This design was run with a modified .lib file in place of the original IHP SG13G2 PDK's. Gate delays, capacitances and power were changed (see the excerpt below), so these are not the results of the original IHP SG13G2. The PDK's .lef, .gds and wire RC files are unchanged.

$ cat config.mk
export PLATFORM = ihp-sg13g2
export DESIGN_NAME = alu_result_sink_flat
export DESIGN_NICKNAME = d
export VERILOG_FILES = /design/src/rtl/alu_result_sink_pkg.sv /design/src/rtl/alu_result_sink_if.sv /design/src/rtl/alu_result_sink_skid_buffer_2.sv /design/src/rtl/alu_result_sink.sv /design/src/flat_wrapper.sv
export SDC_FILE = /design/constraint.sdc
export NUM_CORES = 1
export LEC_CHECK = 0
export ABC_AREA = 1
export BUFFER_PORTS_ARGS = -buffer_cell sg13g2_buf_2
export CORE_MARGIN = 24
export CORE_UTILIZATION = 44
export CTS_BUF_LIST = sg13g2_buf_8
export CTS_CLUSTER_DIAMETER = 150
export DETAILED_ROUTE_END_ITERATION = 16
export LIB_FILES = /design/modified/sg13g2_stdcell_typ_1p20V_25C.lib
export MAX_ROUTING_LAYER = Metal4
export PLACE_DENSITY = 0.68
export SLEW_MARGIN = 30
export SYNTH_ARGS = -nofsm -noshare
export SYNTH_HDL_FRONTEND = slang
export SYNTH_SLANG_ARGS = --single-unit
$ cat constraint.sdc
create_clock -name Clk -period 0.8 [get_ports Clk]
set_input_delay 0 -clock Clk [delete_from_list [all_inputs] [get_ports Clk]]
set_output_delay 0 -clock Clk [all_outputs]
set_load 0.1 [all_outputs]
$ cat src/rtl/alu_result_sink_pkg.sv
// Shared ALU definitions: flag indices, condition codes, op codes.
// Imported by the result sink and its skid buffer.
package alu_result_sink_pkg;

  localparam int ZeroFlag  = 0;
  localparam int CarryFlag = 1;
  localparam int NegFlag   = 2;
  localparam int OverFlag  = 3;

  localparam logic [3:0] Cond_AL = 4'd0;
  localparam logic [3:0] Cond_EQ = 4'd1;
  localparam logic [3:0] Cond_NE = 4'd2;
  localparam logic [3:0] Cond_CS = 4'd3;
  localparam logic [3:0] Cond_CC = 4'd4;
  localparam logic [3:0] Cond_MI = 4'd5;
  localparam logic [3:0] Cond_PL = 4'd6;
  localparam logic [3:0] Cond_VS = 4'd7;
  localparam logic [3:0] Cond_VC = 4'd8;
  localparam logic [3:0] Cond_HI = 4'd9;
  localparam logic [3:0] Cond_LS = 4'd10;
  localparam logic [3:0] Cond_GE = 4'd11;
  localparam logic [3:0] Cond_LT = 4'd12;
  localparam logic [3:0] Cond_GT = 4'd13;
  localparam logic [3:0] Cond_LE = 4'd14;
  localparam logic [3:0] Cond_NV = 4'd15;

  typedef enum logic [3:0] {
    FuncAdd  = 4'd0,
    FuncAdc  = 4'd1,
    FuncSub  = 4'd2,
    FuncSbc  = 4'd3,
    FuncAnd  = 4'd4,
    FuncOr   = 4'd5,
    FuncXor  = 4'd6,
    FuncNot  = 4'd7,
    FuncShl  = 4'd8,
    FuncShr  = 4'd9,
    FuncPass = 4'd10
  } func_op_e;

  typedef enum logic [1:0] {
    CntEmpty = 2'd0,
    CntOne   = 2'd1,
    CntFull  = 2'd2
  } cnt_e;

endpackage

$ cat src/rtl/alu_result_sink_if.sv
// ALU result/flag handshake bundle between the ALU and the sink.
// The ALU side is master, the sink is slave.
interface alu_result_sink_if #(
  parameter int DataWidth = 8,
  parameter int FlagBits  = 4,
  parameter int DestBits  = 3
);
  logic [DataWidth-1:0] Y;
  logic [FlagBits-1:0]  OFlags;
  logic [FlagBits-1:0]  FlagMask;
  logic [DestBits-1:0]  InDest;
  logic                 InValid;
  logic                 InReady;

  modport master (
    output Y, OFlags, FlagMask, InDest, InValid,
    input  InReady
  );

  modport slave (
    input  Y, OFlags, FlagMask, InDest, InValid,
    output InReady
  );
endinterface

$ cat src/rtl/alu_result_sink_skid_buffer_2.sv
// Two-entry valid/ready buffer; head/tail registers plus count.
// Ready is registered from the next count so it never depends on inputs.
module skid_buffer_2
  import alu_result_sink_pkg::*;
#(
  parameter int Width = 11
) (
  input  logic             clk_i,
  input  logic             rst_i,
  input  logic [Width-1:0] in_data_i,
  input  logic             in_valid_i,
  output logic             in_ready_o,
  output logic [Width-1:0] out_data_o,
  output logic             out_valid_o,
  input  logic             out_ready_i
);

  cnt_e             cnt_q, cnt_d;
  logic [Width-1:0] head_q, head_d;
  logic [Width-1:0] tail_q, tail_d;
  logic             rdy_q;
  logic             push, pop;

  assign push        = in_valid_i & rdy_q;
  assign pop         = out_valid_o & out_ready_i;
  assign in_ready_o  = rdy_q;
  assign out_valid_o = (cnt_q != CntEmpty);
  assign out_data_o  = head_q;

  always_comb begin
    cnt_d  = cnt_q;
    head_d = head_q;
    tail_d = tail_q;
    unique case (cnt_q)
      CntEmpty: begin
        if (push) begin
          cnt_d  = CntOne;
          head_d = in_data_i;
        end
      end
      CntOne: begin
        if (push && pop) begin
          head_d = in_data_i;
        end else if (push) begin
          cnt_d  = CntFull;
          tail_d = in_data_i;
        end else if (pop) begin
          cnt_d = CntEmpty;
        end
      end
      CntFull: begin
        if (pop) begin
          cnt_d  = CntOne;
          head_d = tail_q;
        end
      end
      default: cnt_d = CntEmpty;
    endcase
  end

  always_ff @(posedge clk_i) begin
    if (rst_i) begin
      cnt_q  <= CntEmpty;
      head_q <= '0;
      tail_q <= '0;
      rdy_q  <= 1'b0;
    end else begin
      cnt_q  <= cnt_d;
      head_q <= head_d;
      tail_q <= tail_d;
      rdy_q  <= (cnt_d != CntFull);
    end
  end

endmodule

$ cat src/rtl/alu_result_sink.sv
// ALU result sink: skid-buffered write-back, status flags, cond decode.
// ALU_SINK_FORWARD_EN bypasses the pending flag merge onto Status.
module alu_result_sink
  import alu_result_sink_pkg::*;
#(
  parameter int DataWidth = 8,
  parameter int FlagBits  = 4,
  parameter int DestBits  = 3
) (
  input  logic                 Clk,
  input  logic                 Reset,
  alu_result_sink_if.slave     alu,
  output logic [DataWidth-1:0] OutData,
  output logic [DestBits-1:0]  OutDest,
  output logic                 OutValid,
  input  logic                 OutReady,
  output logic [FlagBits-1:0]  Status,
  input  logic [3:0]           CondSel,
  output logic                 CondTrue
);

  localparam int EntW = DataWidth + DestBits;

  logic [FlagBits-1:0] status_q, status_d;
  logic                push;

  skid_buffer_2 #(
    .Width(EntW)
  ) u_buf (
    .clk_i      (Clk),
    .rst_i      (Reset),
    .in_data_i  ({alu.Y, alu.InDest}),
    .in_valid_i (alu.InValid),
    .in_ready_o (alu.InReady),
    .out_data_o ({OutData, OutDest}),
    .out_valid_o(OutValid),
    .out_ready_i(OutReady)
  );

  assign push = alu.InValid & alu.InReady;

  always_comb begin
    status_d = status_q;
    if (push) begin
      status_d = (status_q & ~alu.FlagMask)
               | (alu.OFlags & alu.FlagMask);
    end
  end

  always_ff @(posedge Clk) begin
    if (Reset) begin
      status_q <= '0;
    end else begin
      status_q <= status_d;
    end
  end

`ifdef ALU_SINK_FORWARD_EN
  assign Status = status_d;
`else
  assign Status = status_q;
`endif

  logic z, c, n, v;
  assign z = Status[ZeroFlag];
  assign c = Status[CarryFlag];
  assign n = Status[NegFlag];
  assign v = Status[OverFlag];

  always_comb begin
    CondTrue = 1'b0;
    unique case (CondSel)
      Cond_AL: CondTrue = 1'b1;
      Cond_EQ: CondTrue = z;
      Cond_NE: CondTrue = ~z;
      Cond_CS: CondTrue = c;
      Cond_CC: CondTrue = ~c;
      Cond_MI: CondTrue = n;
      Cond_PL: CondTrue = ~n;
      Cond_VS: CondTrue = v;
      Cond_VC: CondTrue = ~v;
      Cond_HI: CondTrue = c & ~z;
      Cond_LS: CondTrue = ~c | z;
      Cond_GE: CondTrue = (n == v);
      Cond_LT: CondTrue = (n != v);
      Cond_GT: CondTrue = ~z & (n == v);
      Cond_LE: CondTrue = z | (n != v);
      Cond_NV: CondTrue = 1'b0;
    endcase
  end

endmodule

$ cat src/flat_wrapper.sv
// flat-port wrapper written by rule: the top's interface ports become plain ports
module alu_result_sink_flat import alu_result_sink_pkg::*;
#(
  parameter int DataWidth = 8,
  parameter int FlagBits  = 4,
  parameter int DestBits  = 3
)
  (Clk, Reset, OutData, OutDest, OutValid, OutReady, Status, CondSel, CondTrue, alu_Y, alu_OFlags, alu_FlagMask, alu_InDest, alu_InValid, alu_InReady);
  alu_result_sink_if #(.DataWidth(DataWidth), .FlagBits(FlagBits), .DestBits(DestBits)) alu_i ();
  input  logic Clk;
  input  logic Reset;
  output logic [DataWidth-1:0] OutData;
  output logic [DestBits-1:0] OutDest;
  output logic OutValid;
  input  logic OutReady;
  output logic [FlagBits-1:0] Status;
  input  logic [3:0] CondSel;
  output logic CondTrue;
  input wire logic [$bits(alu_i.Y)-1:0] alu_Y;
  input wire logic [$bits(alu_i.OFlags)-1:0] alu_OFlags;
  input wire logic [$bits(alu_i.FlagMask)-1:0] alu_FlagMask;
  input wire logic [$bits(alu_i.InDest)-1:0] alu_InDest;
  input wire logic [$bits(alu_i.InValid)-1:0] alu_InValid;
  output wire logic [$bits(alu_i.InReady)-1:0] alu_InReady;
  assign alu_i.Y = alu_Y;
  assign alu_i.OFlags = alu_OFlags;
  assign alu_i.FlagMask = alu_FlagMask;
  assign alu_i.InDest = alu_InDest;
  assign alu_i.InValid = alu_InValid;
  assign alu_InReady = alu_i.InReady;
  alu_result_sink #(.DataWidth(DataWidth), .FlagBits(FlagBits), .DestBits(DestBits)) u_core (.Clk(Clk), .Reset(Reset), .alu(alu_i), .OutData(OutData), .OutDest(OutDest), .OutValid(OutValid), .OutReady(OutReady), .Status(Status), .CondSel(CondSel), .CondTrue(CondTrue));
endmodule
$ cat ihp-sg13g2_excerpts/config.mk
# Some lines of ihp-sg13g2/config.mk
# A value set with ?= is a default, which the design's own settings replace.
export DONT_USE_CELLS += \
sg13g2_lgcp_1 \
sg13g2_sighold \
sg13g2_slgcp_1 \
sg13g2_dfrbp_2
export IO_PLACER_V ?= Metal2
export IO_PLACER_H ?= Metal3
export CORE_MARGIN ?= 17.5
export PLACE_DENSITY ?= 0.65
export MIN_ROUTING_LAYER    ?= Metal2
export MAX_ROUTING_LAYER    ?= Metal5
$ cat ihp-sg13g2_excerpts/tech.lef
# Some lines of ihp-sg13g2/lef/sg13g2_tech.lef
LAYER Metal1
  TYPE ROUTING ;
  DIRECTION HORIZONTAL ;
  PITCH 0.42 ;
  WIDTH 0.16 ;
END Metal1
LAYER Metal2
  TYPE ROUTING ;
  DIRECTION VERTICAL ;
  PITCH 0.48 ;
  WIDTH 0.20 ;
END Metal2
LAYER Metal3
  TYPE ROUTING ;
  DIRECTION HORIZONTAL ;
  PITCH 0.42 ;
  WIDTH 0.20 ;
END Metal3
LAYER Metal4
  TYPE ROUTING ;
  DIRECTION VERTICAL ;
  PITCH 0.48 ;
  WIDTH 0.20 ;
END Metal4
LAYER Metal5
  TYPE ROUTING ;
  DIRECTION HORIZONTAL ;
  PITCH 0.42 ;
  WIDTH 0.20 ;
END Metal5
# Some lines of ihp-sg13g2/lef/sg13g2_stdcell.lef
SITE CoreSite
  CLASS CORE ;
  SIZE 0.48 BY 3.78 ;
END CoreSite
$ cat ihp-sg13g2_excerpts/setRC.tcl
# Some lines of ihp-sg13g2/setRC.tcl
# kohm/um and pF/um, for estimates until the routed wires are extracted.
set_layer_rc -layer Metal2 -resistance 2.53519E-03 -capacitance 1.69121E-04
set_layer_rc -layer Metal3 -resistance 1.54329E-03 -capacitance 1.82832E-04
set_layer_rc -layer Metal4 -resistance 6.31424E-04 -capacitance 1.66454E-04
set_layer_rc -layer Metal5 -resistance 6.84051E-04 -capacitance 8.57431E-05
set_wire_rc -signal -resistance 2.07259E-03 -capacitance 1.73072E-04
set_wire_rc -clock -resistance 2.48603E-03 -capacitance 1.44812E-04
$ cat ihp-sg13g2_excerpts/modified/cells.lib
/* modified .lib: these are not the original PDK's values */
/* Excerpt of the modified library that the flow read. Cells: for some kinds of gate, the type with
   the most total area after synthesis (run 1). Some cells of the worst setup path after layout (run
   1) are included. Delay tables are given for some arcs of that path, cut to the rows and columns
   near its slews and loads. Further tables are examples, with their first few index points only.
   Other cells, attributes and tables are omitted. */
/* /design/modified/sg13g2_stdcell_typ_1p20V_25C.lib (modified) */
library (sg13g2_stdcell_typ_1p20V_25C) {
  delay_model : table_lookup;
  capacitive_load_unit (1,pf);
  leakage_power_unit : "1pW";
  time_unit : "1ns";
  voltage_unit : "1V";
  nom_voltage : 1.2;
  power_lut_template (POWER_7x7ds1) {
    variable_1 : input_transition_time;
    variable_2 : total_output_net_capacitance;
  }
  lu_table_template (TIMING_DELAY_7x7ds1) {
    variable_1 : input_net_transition;
    variable_2 : total_output_net_capacitance;
  }
  power_lut_template (passive_POWER_7x1ds1) {
    variable_1 : input_transition_time;
  }
  cell (sg13g2_a21oi_1) {
    area : 9.072;
    cell_leakage_power : 56.0937;
    pin (Y) {
      direction : "output";
      function : "!((A1*A2)+B1)";
      timing () {
        related_pin : "A1";
        timing_sense : negative_unate;
        timing_type : combinational;
        cell_rise (TIMING_DELAY_7x7ds1) {
          index_1 ("0.0186, 0.0966");
          index_2 ("0.001, 0.0234");
          values ( \
            "0.0562922, 0.214444", \
            "0.0871774, 0.253394" \
          );
        }
      }
    }
    pin (A1) {
      direction : "input";
      capacitance : 0.00349615;
      rise_capacitance : 0.00346367;
      fall_capacitance : 0.00352863;
    }
    pin (A2) {
      direction : "input";
      capacitance : 0.00353741;
      rise_capacitance : 0.00359115;
      fall_capacitance : 0.00348367;
    }
    pin (B1) {
      direction : "input";
      capacitance : 0.00333882;
      rise_capacitance : 0.00342061;
      fall_capacitance : 0.00325704;
    }
  }
  cell (sg13g2_buf_1) {
    area : 7.2576;
    pin (X) {
      direction : "output";
      function : "A";
      timing () {
        related_pin : "A";
        timing_sense : positive_unate;
        timing_type : combinational;
        cell_rise (TIMING_DELAY_7x7ds1) {
          index_1 ("0.0186, 0.0966");
          index_2 ("0.001, 0.0234");
          values ( \
            "0.0417488, 0.0968646", \
            "0.0696984, 0.125352" \
          );
        }
      }
    }
    pin (A) {
      direction : "input";
      capacitance : 0.00310084;
      rise_capacitance : 0.00314104;
      fall_capacitance : 0.00306065;
    }
  }
  cell (sg13g2_buf_4) {
    area : 14.5152;
    cell_leakage_power : 212.533;
    pin (X) {
      direction : "output";
      function : "A";
    }
    pin (A) {
      direction : "input";
      capacitance : 0.00507195;
      rise_capacitance : 0.0052871;
      fall_capacitance : 0.0048568;
    }
  }
  cell (sg13g2_dfrbpq_1) {
    area : 48.9888;
    cell_leakage_power : 219.522;
    pin (Q) {
      direction : "output";
      function : "IQ";
    }
    pin (CLK) {
      direction : "input";
      capacitance : 0.00299125;
      rise_capacitance : 0.0032069;
      fall_capacitance : 0.00273967;
      internal_power () {
        rise_power (passive_POWER_7x1ds1) {
          index_1 ("0.0186, 0.0966");
          values ( \
            "0.0102735, 0.00991427" \
          );
        }
      }
    }
    pin (D) {
      direction : "input";
      capacitance : 0.00153319;
      rise_capacitance : 0.00152229;
      fall_capacitance : 0.0015441;
    }
    pin (RESET_B) {
      direction : "input";
      capacitance : 0.00549359;
      rise_capacitance : 0.00550432;
      fall_capacitance : 0.00548465;
    }
    ff (IQ,IQN) {
      clear : "RESET_B'";
      clocked_on : "CLK";
      next_state : "D";
    }
  }
  cell (sg13g2_dfrbpq_2) {
    area : 50.8032;
    pin (Q) {
      direction : "output";
      function : "IQ";
      timing () {
        related_pin : "CLK";
        timing_sense : non_unate;
        timing_type : rising_edge;
        cell_rise (TIMING_DELAY_7x7ds1) {
          index_1 ("0.0186, 0.0966");
          index_2 ("0.001, 0.0468");
          values ( \
            "0.133983, 0.191396", \
            "0.164022, 0.221428" \
          );
        }
      }
    }
    pin (CLK) {
      direction : "input";
      capacitance : 0.00300138;
      rise_capacitance : 0.0032174;
      fall_capacitance : 0.00274937;
    }
    pin (D) {
      direction : "input";
      capacitance : 0.00153714;
      rise_capacitance : 0.0015264;
      fall_capacitance : 0.0015479;
    }
    pin (RESET_B) {
      direction : "input";
      capacitance : 0.00554118;
      rise_capacitance : 0.00555237;
      fall_capacitance : 0.00553186;
    }
    ff (IQ,IQN) {
      clear : "RESET_B'";
      clocked_on : "CLK";
      next_state : "D";
    }
  }
  cell (sg13g2_inv_1) {
    area : 5.4432;
    cell_leakage_power : 39.062;
    pin (Y) {
      direction : "output";
      function : "!(A)";
      timing () {
        related_pin : "A";
        timing_sense : negative_unate;
        timing_type : combinational;
        cell_rise (TIMING_DELAY_7x7ds1) {
          index_1 ("0.0186, 0.0966, 0.174");
          index_2 ("0.001, 0.0234");
          values ( \
            "0.0164518, 0.0679175", \
            "0.0318667, 0.101903", \
            "0.0395674, 0.128824" \
          );
        }
      }
      internal_power () {
        related_pin : "A";
        rise_power (POWER_7x7ds1) {
          index_1 ("0.0186, 0.0966, 0.174");
          index_2 ("0.001, 0.0234");
          values ( \
            "0.00122988, 0.00158155", \
            "0.00122952, 0.00138579", \
            "0.00137813, 0.00134067" \
          );
        }
      }
    }
    pin (A) {
      direction : "input";
      capacitance : 0.00329757;
      rise_capacitance : 0.00335708;
      fall_capacitance : 0.00323807;
    }
  }
  cell (sg13g2_nand2_1) {
    area : 7.2576;
    cell_leakage_power : 30.8733;
    pin (Y) {
      direction : "output";
      function : "!(A*B)";
    }
    pin (A) {
      direction : "input";
      capacitance : 0.00305909;
      rise_capacitance : 0.0031033;
      fall_capacitance : 0.00301487;
    }
    pin (B) {
      direction : "input";
      capacitance : 0.00315681;
      rise_capacitance : 0.00328179;
      fall_capacitance : 0.00303181;
    }
  }
  cell (sg13g2_nand2_2) {
    area : 10.8864;
    pin (Y) {
      direction : "output";
      function : "!(A*B)";
      timing () {
        related_pin : "A";
        timing_sense : negative_unate;
        timing_type : combinational;
        cell_fall (TIMING_DELAY_7x7ds1) {
          index_1 ("0.0186, 0.0966");
          index_2 ("0.001, 0.0468");
          values ( \
            "0.0238727, 0.110499", \
            "0.0418512, 0.146101" \
          );
        }
      }
    }
    pin (A) {
      direction : "input";
      capacitance : 0.00592712;
      rise_capacitance : 0.00602527;
      fall_capacitance : 0.00582897;
    }
    pin (B) {
      direction : "input";
      capacitance : 0.00605592;
      rise_capacitance : 0.00630945;
      fall_capacitance : 0.00580239;
    }
  }
  cell (sg13g2_nor2_1) {
    area : 7.2576;
    pin (Y) {
      direction : "output";
      function : "!(A+B)";
      timing () {
        related_pin : "A";
        timing_sense : negative_unate;
        timing_type : combinational;
        cell_rise (TIMING_DELAY_7x7ds1) {
          index_1 ("0.0186, 0.0966, 0.174");
          index_2 ("0.001, 0.0234, 0.039");
          values ( \
            "0.029783, 0.122771, 0.186514", \
            "0.0465835, 0.144868, 0.208826", \
            "0.0557123, 0.164149, 0.228922" \
          );
        }
      }
    }
    pin (A) {
      direction : "input";
      capacitance : 0.00288865;
      rise_capacitance : 0.00286157;
      fall_capacitance : 0.00291572;
    }
    pin (B) {
      direction : "input";
      capacitance : 0.00277311;
      rise_capacitance : 0.00284313;
      fall_capacitance : 0.00270307;
    }
  }
  cell (sg13g2_nor2b_2) {
    area : 12.7008;
    pin (Y) {
      direction : "output";
      function : "!(A+!B_N)";
      timing () {
        related_pin : "A";
        timing_sense : negative_unate;
        timing_type : combinational;
        cell_rise (TIMING_DELAY_7x7ds1) {
          index_1 ("0.0186, 0.0966, 0.174");
          index_2 ("0.001, 0.0468, 0.078");
          values ( \
            "0.0218125, 0.118512, 0.182535", \
            "0.0364268, 0.143593, 0.207715", \
            "0.0438093, 0.167434, 0.232471" \
          );
        }
      }
    }
    pin (A) {
      direction : "input";
      capacitance : 0.00538807;
      rise_capacitance : 0.00553658;
      fall_capacitance : 0.00523956;
    }
    pin (B_N) {
      direction : "input";
      capacitance : 0.00254645;
      rise_capacitance : 0.00258877;
      fall_capacitance : 0.00250412;
    }
  }
  cell (sg13g2_nor3_1) {
    area : 9.072;
    cell_leakage_power : 62.7555;
    pin (Y) {
      direction : "output";
      function : "!(A+B+C)";
      timing () {
        related_pin : "C";
        timing_sense : negative_unate;
        timing_type : combinational;
        cell_rise (TIMING_DELAY_7x7ds1) {
          index_1 ("0.0186, 0.0966, 0.174");
          index_2 ("0.001, 0.0234");
          values ( \
            "0.0390287, 0.181691", \
            "0.0567489, 0.202577", \
            "0.0684424, 0.224109" \
          );
        }
        cell_fall (TIMING_DELAY_7x7ds1) {
          index_1 ("0.0186, 0.0966, 0.174");
          index_2 ("0.001, 0.0234, 0.039");
          values ( \
            "0.0169435, 0.052048, 0.0756235", \
            "0.0336706, 0.0848045, 0.110531", \
            "0.0424653, 0.109189, 0.139404" \
          );
        }
      }
      internal_power () {
        related_pin : "C";
        rise_power (POWER_7x7ds1) {
          index_1 ("0.0186, 0.0966, 0.174");
          index_2 ("0.001, 0.0234");
          values ( \
            "0.002871, 0.00318681", \
            "0.00274053, 0.00297946", \
            "0.00285435, 0.00292557" \
          );
        }
      }
    }
    pin (A) {
      direction : "input";
      capacitance : 0.00286043;
      rise_capacitance : 0.00282162;
      fall_capacitance : 0.00289923;
    }
    pin (B) {
      direction : "input";
      capacitance : 0.00287115;
      rise_capacitance : 0.00286202;
      fall_capacitance : 0.00288029;
    }
    pin (C) {
      direction : "input";
      capacitance : 0.00275382;
      rise_capacitance : 0.00282737;
      fall_capacitance : 0.00268027;
    }
  }
  cell (sg13g2_tiehi) {
    area : 7.2576;
    cell_leakage_power : 20.9038;
    pin (L_HI) {
      direction : "output";
      function : "1";
    }
  }
}
The following results are with the modified .lib, not the original.
# == Use of the excerpt's cells after synthesis (run 1) ==
# synth_cell_usage
lib_cell,n,total_area_um2
dfrbpq_1,29,1420.7
nor3_1,45,408.2
nor2_1,52,377.4
inv_1,12,65.3
nand2_1,9,65.3
a21oi_1,6,54.4
buf_4,3,43.5
buf_1,4,29.0
nor2b_2,1,12.7
nand2_2,1,10.9
tiehi,1,7.3
types not in the excerpt (7),46,433.6
all cells,209,2928.4

# == Slew, load and delay along the final worst setup path (run 1) ==
# With extracted wires. A load is pins plus wire; the timer also models wire resistance, so a delay can differ from the table's value at that load.
# layout_path_start
kind,reg2out
launch_clk_at_ns,0.1526
# layout_path_arcs
lib_cell,arc,edge_in_out,wire_delay_in_ns,in_slew_ns,fanout,load_pF,cell_delay_ns,out_arrival_ns
dfrbpq_2,CLK to Q,rise to rise,0.0000,0.0212,4,0.0210,0.1600,0.3126
buf_1,A to X,rise to rise,0.0002,0.0438,1,0.0046,0.0596,0.3724
nor2_1,A to Y,rise to fall,0.0000,0.0244,1,0.0033,0.0231,0.3956
nor2_1,A to Y,fall to rise,0.0000,0.0168,1,0.0055,0.0480,0.4436
nor3_1,C to Y,rise to fall,0.0000,0.0435,1,0.0038,0.0273,0.4710
nor3_1,C to Y,fall to rise,0.0000,0.0225,1,0.0045,0.0625,0.5334
nor2b_1,A to Y,rise to fall,0.0000,0.0664,1,0.0059,0.0352,0.5687
nor2b_2,A to Y,fall to rise,0.0000,0.0238,1,0.0069,0.0354,0.6041
nand2_2,A to Y,rise to fall,0.0001,0.0329,1,0.0144,0.0533,0.6575
buf_8,A to X,fall to fall,0.0002,0.0471,1,0.1029,0.0935,0.7512
# layout_capture
t_arrival_ns,0.7529
required_time_ns,0.8000
slack_ns,0.0471

The following results are with the modified .lib, not the original.
==> summary.txt, run 1 <==
R2R setup slack -> 0.06 ns
FF-to-FF path depth -> 8
Leading cell type in the layout, fill and taps excluded -> nor2_1
Global router's overall resource usage -> 0.0761
Post-synthesis compound-gate area fraction -> 0.0186
Layout Skew -> 0.00176 ns
Fin. max-slew vios -> 0
Final setup fails -> 0
Clock tree buffer depth -> 2
Vias in the first global route -> 1597
Combinational share of power -> 0.148
Peak VDD IR -> 0.00738 V
Critical-path cell list -> buf_1 > nor2_1 > nor2_1 > nor3_1 > nor3_1 > nor2b_1 > nor2b_2 > nand2_2 > buf_8
GRT overflow -> 0
Tapcell Cnt -> 0
Starting density of the core -> 0.478
Sequential cell area fraction in the yosys report -> 0.485
Top cells by area, synth -> dfrbpq_1 (49%), nor3_1 (14%), nor2_1 (13%)
Hold Crit Class -> input port to flop
Antenna violations before repair -> 0
CP delay by family, top -> simple AND/OR/NAND/NOR gates
Final #Nets -> 346
DIE AREA -> 16800 um^2
Fill count -> 339
Share of post-route cells with drive strength above 1 -> 0.248
Syn Inst Count -> 209
Pleak -> 64.9 nW
Final wirelength -> 6.29 mm
Row cnt -> 20
H-tree Lvls -> 3
Critical path type -> flop to primary output
Slew at the pin closest to its max-slew limit -> 0.189 ns
CP Max Fanout -> 4
Metal4 WL -> 96 um
Reg2reg end -> u_core.u_buf.out_data_o[0]
Total number of vias -> 1569
Final min period -> 0.753 ns
Final worst slack -> 0.0471 ns
Metal3 wire length -> 2.60 mm
Max-cap violations -> 0
Mux share of post-synthesis cell area -> 0
Antenna Cells -> 0
Final hold vios -> 0
Wire length per cell -> 19.5 um
Relative slew slack -> 0.925
Worst setup EP type -> primary output
Core Util, Final -> 0.670
Sw frac -> 0.217
Die Span Y -> 130 um
Sum of buffers and inverters on the critical path -> 2
Post-synthesis simple-gate area fraction -> 0.423
Remaining DRCs -> 0
Leading area contributor after synthesis -> dfrbpq_1
Unrepaired setup endpoints after global routing -> yes
DRT iter0 DRCs -> 38
Sequential power share -> 0.454
Clock slew at reported path FFs -> 0.02 ns
Hold Path Stages -> 3
I/O Pins -> 45
Power Dens Cells -> 1040 nW/um^2
Syn-to-layout area delta -> 40.3%
Top cell type's share of synthesized area -> 0.485
Slowest stage cell on the critical path -> dfrbpq_2
Post-DP HPWL -> 4.80 mm
Uppermost layer routed -> Metal4
Clk sinks -> 29
Port buffer count -> 44
Worst-Skew Late Latency -> 0.15 ns
#FFs+latches synth -> 29
FF-to-FF Start -> u_core.u_buf.cnt_q[1]
Hold wc startpoint -> alu_OFlags[1]
CP required -> 0.80 ns
Sw power -> 0.923 mW
CP Launch Type -> flop
Synthesized area per cell -> 14.0 um^2
TritonCTS clock tree -> done
Post-Syn Area -> 2930 um^2
Outcome -> completed
Sink of the worst hold path -> u_core.Status[1]
Die Width -> 130 um
Largest net degree at the start of global routing -> 9
XOR/XNOR Fraction of Synth Area -> 0
Number of iterations in the first detailed-routing pass -> 6
DRT Metal2 WL -> 3.59 mm
Fmax achieved -> 1330 MHz
GP Congestion -> 0.574
Fin crit share -> 0.941
Clock Tree Root -> buf_8
Internal Power -> 3.33 mW
Crit path largest cell delay -> 0.16 ns
Register area -> 1430 um^2
Clock network fraction of design power -> 0.399
Main combinational cell family by area after synthesis -> simple AND/OR/NAND/NOR gates
Avg Vias per Cell -> 4.87
Max-fanout violation count -> 0
Global-route wire length before repair -> 9.65 mm
Post-place setup slack -> 0.0476 ns
Cts bufs inserted -> 9
Core outline area -> 6130 um^2
Yosys warns -> 1
Multi-input gate area -> 1320 um^2
Most frequent cells in the layout -> nor2_1 (50), nor3_1 (45), buf_2 (45), nor2b_1 (30), tiehi (29)
CP arrival -> 0.75 ns
Post-DRT Antenna Nets -> 0
Synth cell types -> 18
-- how the worst max path moves through the flow --
stage	startpoint	endpoint	slack, ns	depth (start not counted)
after floorplan	u_core.Status[0]	CondTrue	-0.07	7
after global placement	u_core.u_buf.cnt_q[0]	u_core.u_buf.tail_q[9]	0.06	6
after detailed placement	u_core.u_buf.cnt_q[1]	u_core.u_buf.out_data_o[4]	0.05	9
after CTS	u_core.Status[0]	CondTrue	0.01	8
after global routing	u_core.Status[2]	CondTrue	-0.02	8
final	u_core.Status[2]	CondTrue	0.05	9
-- timing repair --
item	CTS	global route
pin swaps	0	2
hold buffers	12	0
setup buffers	0	10
gates resized for setup	2	11
setup endpoints to repair	1	11
hold endpoints to repair	13	0
-- cells by family after synthesis --
family / after synthesis
AOI/OAI and AO/OA: 6
buffers and inverters: 26
DFF: 29
other: 1
and+or+nand+nor: 147
-- layer usage --
| layer | GRT usage | vias to the layer above |
|---|---|---|
| Metal2 | 0.148 | 671 |
| Metal1 | - | 882 |
| Metal5 | - | - |
| Metal4 | 0 | 0 |
| Metal3 | 0.0791 | 16 |
-- per-stage QoR --
step                cell area [um^2]  power (mW)  setup TNS [ns]  hold WS (ns)  std cells
floorplan                       3140        2.32         -0.0650        0.0819        237
global placement                3540        2.48               0         0.139        286
detailed placement              3540        2.48               0         0.142        286
CTS                             3990        4.25               0        0.0144        312
global route                    4110        4.39         -0.0250        0.0151        322
finish                          4110        4.26               0        0.0238        322
-- tightest hold or removal path, delay by kind of cell --
kind / cells / cell delay, ns
AND/OR/NAND/NOR: 2 / 0.10
buffers and inverters: 1 / 0.05
-- synth_stat cells --
| cell | n |
|---|---|
| nor2b_2 | 1 |
| nor2_2 | 5 |
| nor4_1 | 1 |
| nor2_1 | 52 |
| buf_4 | 3 |
| nand2_2 | 1 |
| buf_1 | 4 |
| nand3_1 | 1 |
| tiehi | 1 |
| inv_2 | 5 |
| nor2b_1 | 32 |
| a21oi_1 | 6 |
| nor3_1 | 45 |
| buf_8 | 1 |
| nand2_1 | 9 |
| inv_1 | 12 |
| dfrbpq_1 | 29 |
| buf_2 | 1 |
-- power groups by stage --
stage | logic (mW) | registers, mW | clock network, mW
final | 0.628 | 1.93 | 1.70
after global routing | 0.672 | 1.94 | 1.78
after CTS | 0.602 | 1.93 | 1.72
after detailed placement | 0.536 | 1.94 | 0
after global placement | 0.534 | 1.94 | 0
after floorplan | 0.204 | 2.11 | 0
-- final cells by class --
cell class	instances	area share
repair buffers	80	0.196
tie cells	29	0.0512
clock inverters	5	0.00663
clock buffers	9	0.0517
multi-input cells	153	0.321
flip-flops and latches	29	0.348
inverters	17	0.0261
-- sequential cells by signal (all words and copies together) (netlist names) --
name and cells:
u_core.u_buf.out_data_o 11, u_core.u_buf.tail_q 11, u_core.Status 4, u_core.u_buf.cnt_q 2
u_core.u_buf.in_ready_o 1
Note: power is estimated with default switching activity, not from simulation.
==> run 2, diff against run 1 <==
Settings changed: CAP_MARGIN set to 30, CORE_UTILIZATION 44 to 31, MAX_ROUTING_LAYER Metal4 to not set, PLACE_DENSITY 0.68 to not set.
The following results are with the modified .lib, not the original.
==> summary.txt, run 2 (synthesized netlist as in run 1, its figures left out) <==
Max-cap violations -> 0
Most frequent cells in the layout -> nor2_1 (47), buf_2 (47), nor3_1 (43), nor2b_1 (30), tiehi (29)
Tapcell Cnt -> 0
Core outline area -> 9160 um^2
Cts bufs inserted -> 9
DRT iter0 DRCs -> 90
Total number of vias -> 1576
Combinational share of power -> 0.146
Power Dens Cells -> 1040 nW/um^2
Multi-input gate area -> 1340 um^2
Final min period -> 0.749 ns
Final setup fails -> 0
Worst-Skew Late Latency -> 0.15 ns
CP Launch Type -> flop
Clk sinks -> 29
Post-DRT Antenna Nets -> 0
Sw frac -> 0.218
Global-route wire length before repair -> 9.98 mm
Core Util, Final -> 0.445
Final #Nets -> 340
Max-fanout violation count -> 0
I/O Pins -> 45
Metal4 WL -> 97 um
Hold Crit Class -> input port to flop
Slew at the pin closest to its max-slew limit -> 0.186 ns
CP Max Fanout -> 5
CP required -> 0.80 ns
Clock network fraction of design power -> 0.400
Avg Vias per Cell -> 4.97
GP Congestion -> 0.522
Wire length per cell -> 20.1 um
Number of iterations in the first detailed-routing pass -> 4
Pleak -> 132 nW
Fin. max-slew vios -> 0
Register area -> 1430 um^2
Fmax achieved -> 1340 MHz
Sequential power share -> 0.454
Critical path type -> flop to primary output
Syn-to-layout area delta -> 39.3%
Final wirelength -> 6.38 mm
Final hold vios -> 0
Relative slew slack -> 0.926
Remaining DRCs -> 0
Internal Power -> 3.33 mW
TritonCTS clock tree -> done
Sum of negative setup slack -> 0 ns
GRT overflow -> 0
Post-DP HPWL -> 5.09 mm
Largest net degree at the start of global routing -> 9
Peak VDD IR -> 0.00663 V
Row cnt -> 25
Clock tree buffer depth -> 2
Clock Tree Root -> buf_8
H-tree Lvls -> 3
Antenna violations before repair -> 0
DRT Metal2 WL -> 3.55 mm
Antenna Cells -> 0
CP arrival -> 0.75 ns
Die Width -> 145 um
Unrepaired setup endpoints after global routing -> yes
Die Span Y -> 145 um
Clock slew at reported path FFs -> 0.02 ns
Port buffer count -> 44
Layout Skew -> 0.00249 ns
Starting density of the core -> 0.320
Metal3 wire length -> 2.73 mm
Global router's overall resource usage -> 0.0429
DIE AREA -> 21100 um^2
Sw power -> 0.925 mW
Uppermost layer routed -> Metal4
Share of post-route cells with drive strength above 1 -> 0.278
Vias in the first global route -> 1624
Fill count -> 594
Outcome -> completed
Fin crit share -> 0.936
Worst setup EP type -> primary output
==> run 2: changes by cell type in the layout (fill, tap and decap cells not counted), moves of 2 or more <==
cell    before  now
buf_2       45   47
nor3_2       0    2
nor3_1      45   43
buf_1       21   14
nor2_1      50   47
nor2_2       7   10
==> run 2: worst max-delay path: stages, from the launching register on <==
cell and delay [ns]:
dfrbpq_2 0.16, nor2b_2 0.09, nor2_2 0.04, nand2_2 0.03, nand2_2 0.04, nor2_2 0.04
nor2_2 0.02, nand2_1 0.03, nand2_2 0.05, buf_8 0.09
==> run 2: what timing repair did <==
item | in CTS | in global routing
gates resized for setup | 2 | 15
hold buffers | 11 | 0
pin swaps | 0 | 4
gates cloned | 0 | 0
endpoints found under the setup margin | 1 | 2
setup buffers | 0 | 4
hold endpoints to repair | 11 | 0
==> run 2: metrics by stage <==
| stage | power (mW) | setup slack, ns | cell area [um^2] | hold WS, ns | instances |
|---|---|---|---|---|---|
| after floorplan | 2.32 | -0.0650 | 3140 | 0.0819 | 237 |
| after global placement | 2.48 | 0.0500 | 3560 | 0.140 | 287 |
| after detailed placement | 2.49 | 0.0593 | 3560 | 0.143 | 287 |
| after CTS | 4.26 | 0.0133 | 4000 | 0.0148 | 313 |
| after global routing | 4.39 | -0.00625 | 4080 | 0.0235 | 317 |
| final | 4.25 | 0.0510 | 4080 | 0.0156 | 317 |
==> run 2: routing by layer <==
metal	track usage	vias to the layer above
Metal4	0	0
Metal2	0.112	688
Metal5	0	-
Metal1	-	869
Metal3	0.0651	19
==> run 2: area by class of cell <==
class / instances / share of cell area
inverter: 17 / 0.0254
clock inverter: 6 / 0.00801
tie: 29 / 0.0516
multi-input combinational: 153 / 0.330
sequential: 29 / 0.351
clock buffer: 9 / 0.0520
timing repair buffer: 74 / 0.183
==> run 2: power groups by stage <==
| stage | sequential [mW] | clock, mW | combinational [mW] |
|---|---|---|---|
| 2_1_floorplan | 2.11 | 0 | 0.204 |
| 5_1_grt | 1.94 | 1.79 | 0.663 |
| 3_5_place_dp | 1.94 | 0 | 0.542 |
| 6_report | 1.93 | 1.70 | 0.619 |
| 4_1_cts | 1.93 | 1.72 | 0.605 |
| 3_3_place_gp | 1.94 | 0 | 0.540 |
==> run 2: final timing paths <==
check,cells past startpoint,end,slack [ns],start
min,2,u_core.u_buf.cnt_q[0],0.02,Reset
min reg2reg,2,u_core.u_buf.tail_q[7],0.23,u_core.u_buf.tail_q[7]
max,9,CondTrue,0.05,u_core.Status[3]
max reg2reg,9,u_core.u_buf.out_data_o[2],0.09,u_core.u_buf.cnt_q[1]
==> run 3, diff against run 2 <==
Settings changed: BUFFER_PORTS_ARGS -buffer_cell sg13g2_buf_2 to not set, DONT_BUFFER_PORTS set to 1, GPL_ROUTABILITY_DRIVEN set to 0, RECOVER_POWER set to 50.
The following results are with the modified .lib, not the original.
==> summary.txt, run 3 (synthesized netlist as in run 1, its figures left out) <==
Leading cell type in the layout, fill and taps excluded -> nor2_1
Clk sinks -> 29
Power Dens Cells -> 1070 nW/um^2
Die Width -> 145 um
Post-DP HPWL -> 5.01 mm
Unrepaired setup endpoints after global routing -> yes
Final wirelength -> 6.74 mm
Max-cap violations -> 0
Sum of negative setup slack -> 0 ns
Tapcell Cnt -> 0
CP Launch Type -> flop
H-tree Lvls -> 3
Global router's overall resource usage -> 0.0432
Cts bufs inserted -> 9
Max-fanout violation count -> 0
Remaining DRCs -> 0
Worst-Skew Late Latency -> 0.15 ns
Vias in the first global route -> 1478
Final #Nets -> 319
Port buffer count -> 0
Syn-to-layout area delta -> 34.2%
I/O Pins -> 45
Row cnt -> 25
Final min period -> 0.759 ns
Antenna Cells -> 0
Layout Skew -> 0.00254 ns
DRT iter0 DRCs -> 83
CP Max Fanout -> 6
Hold Crit Class -> input port to flop
Area after DPL -> 3260 um^2
Avg Vias per Cell -> 4.99
Final setup fails -> 0
Clock Tree Root -> buf_8
Largest net degree at the start of global routing -> 30
Clock slew at reported path FFs -> 0.02 ns
Post-route cell area -> 3930 um^2
Peak VDD IR -> 0.00874 V
Number of iterations in the first detailed-routing pass -> 4
Outcome -> completed
Global-route wire length before repair -> 9.95 mm
CP arrival -> 0.76 ns
Most frequent cells in the layout -> nor2_1 (50), nor3_1 (44), nor2b_1 (30), tiehi (29)
Fin. max-slew vios -> 0
Wire length per cell -> 22.7 um
CP required -> 0.80 ns
Antenna violations before repair -> 0
Clock tree buffer depth -> 2
Post-DRT Antenna Nets -> 0
Pwr Total -> 4.22 mW
Slew at the pin closest to its max-slew limit -> 0.364 ns
Relative slew slack -> 0.855
GRT overflow -> 0
Core outline area -> 9160 um^2
Worst setup EP type -> primary output
DIE AREA -> 21100 um^2
Fmax achieved -> 1320 MHz
Fin crit share -> 0.948
TritonCTS clock tree -> done
Critical path type -> flop to primary output
Die Span Y -> 145 um
Pleak -> 134 nW
Final hold vios -> 0
Share of post-route cells with drive strength above 1 -> 0.145
Total number of vias -> 1482
Starting density of the core -> 0.320
[run 3: repair_timing]
action / in CTS / in global routing
gates resized for setup: 0 / 11
setup buffers: 0 / 3
hold buffers: 20 / 0
endpoints found under the setup margin: 0 / 13
hold endpoints to repair: 29 / 0
[run 3: power by group]
part	total (mW)	internal, mW	switching, mW
Combinational	0.573	0.205	0.368
Clock	1.71	1.19	0.518
Sequential	1.93	1.90	0.0275
Total	4.22	3.30	0.914
[run 3: cell type report]
type                    instances  area, um^2
inverters                      17         103
tie cells                      29         210
clock inverters                 7        38.1
clock buffers                   9         212
multi-input cells             153        1320
repair buffers                 53         613
fillers                       600        5230
flip-flops and latches         29        1430
[run 3: final timing paths]
check                                  start                         end  slack (ns)  cells past startpoint
setup / recovery            u_core.Status[3]                    CondTrue        0.04                      9
hold / removal                      OutReady       u_core.u_buf.cnt_q[0]        0.02                      3
setup reg to reg       u_core.u_buf.cnt_q[1]  u_core.u_buf.out_data_o[1]        0.08                      9
hold reg to reg   u_core.u_buf.out_data_o[8]  u_core.u_buf.out_data_o[8]        0.23                      2
[run 3: per-stage QoR]
stage	utilization	hold WS (ns)	setup WS, ns	std cells
final	0.429	0.0153	0.0413	297
after global routing	0.429	0.0153	-0.0160	297
after CTS	0.419	0.0130	0.0137	289
after detailed placement	0.356	0.0574	0.0569	253
after global placement	0.356	0.0560	0.0823	253
after floorplan	-	0.0819	-0.0650	237
[run 3: metal layers]
metal | up-vias | track usage | wire length, um
Metal1 | 832 | - | -
Metal2 | 625 | 0.114 | 3930
Metal3 | 25 | 0.0646 | 2720
Metal4 | 0 | 0 | 99
Metal5 | - | 0 | 0
[run 3: worst max-delay path: stages, from the launching register on]
cell and delay [ns]:
dfrbpq_2 0.17, nor2b_2 0.09, nor2_2 0.03, nand2_1 0.03, nand2_2 0.05, nor2_2 0.04, nor2_1 0.02, nand2_1 0.03
nand2_2 0.06, buf_8 0.09
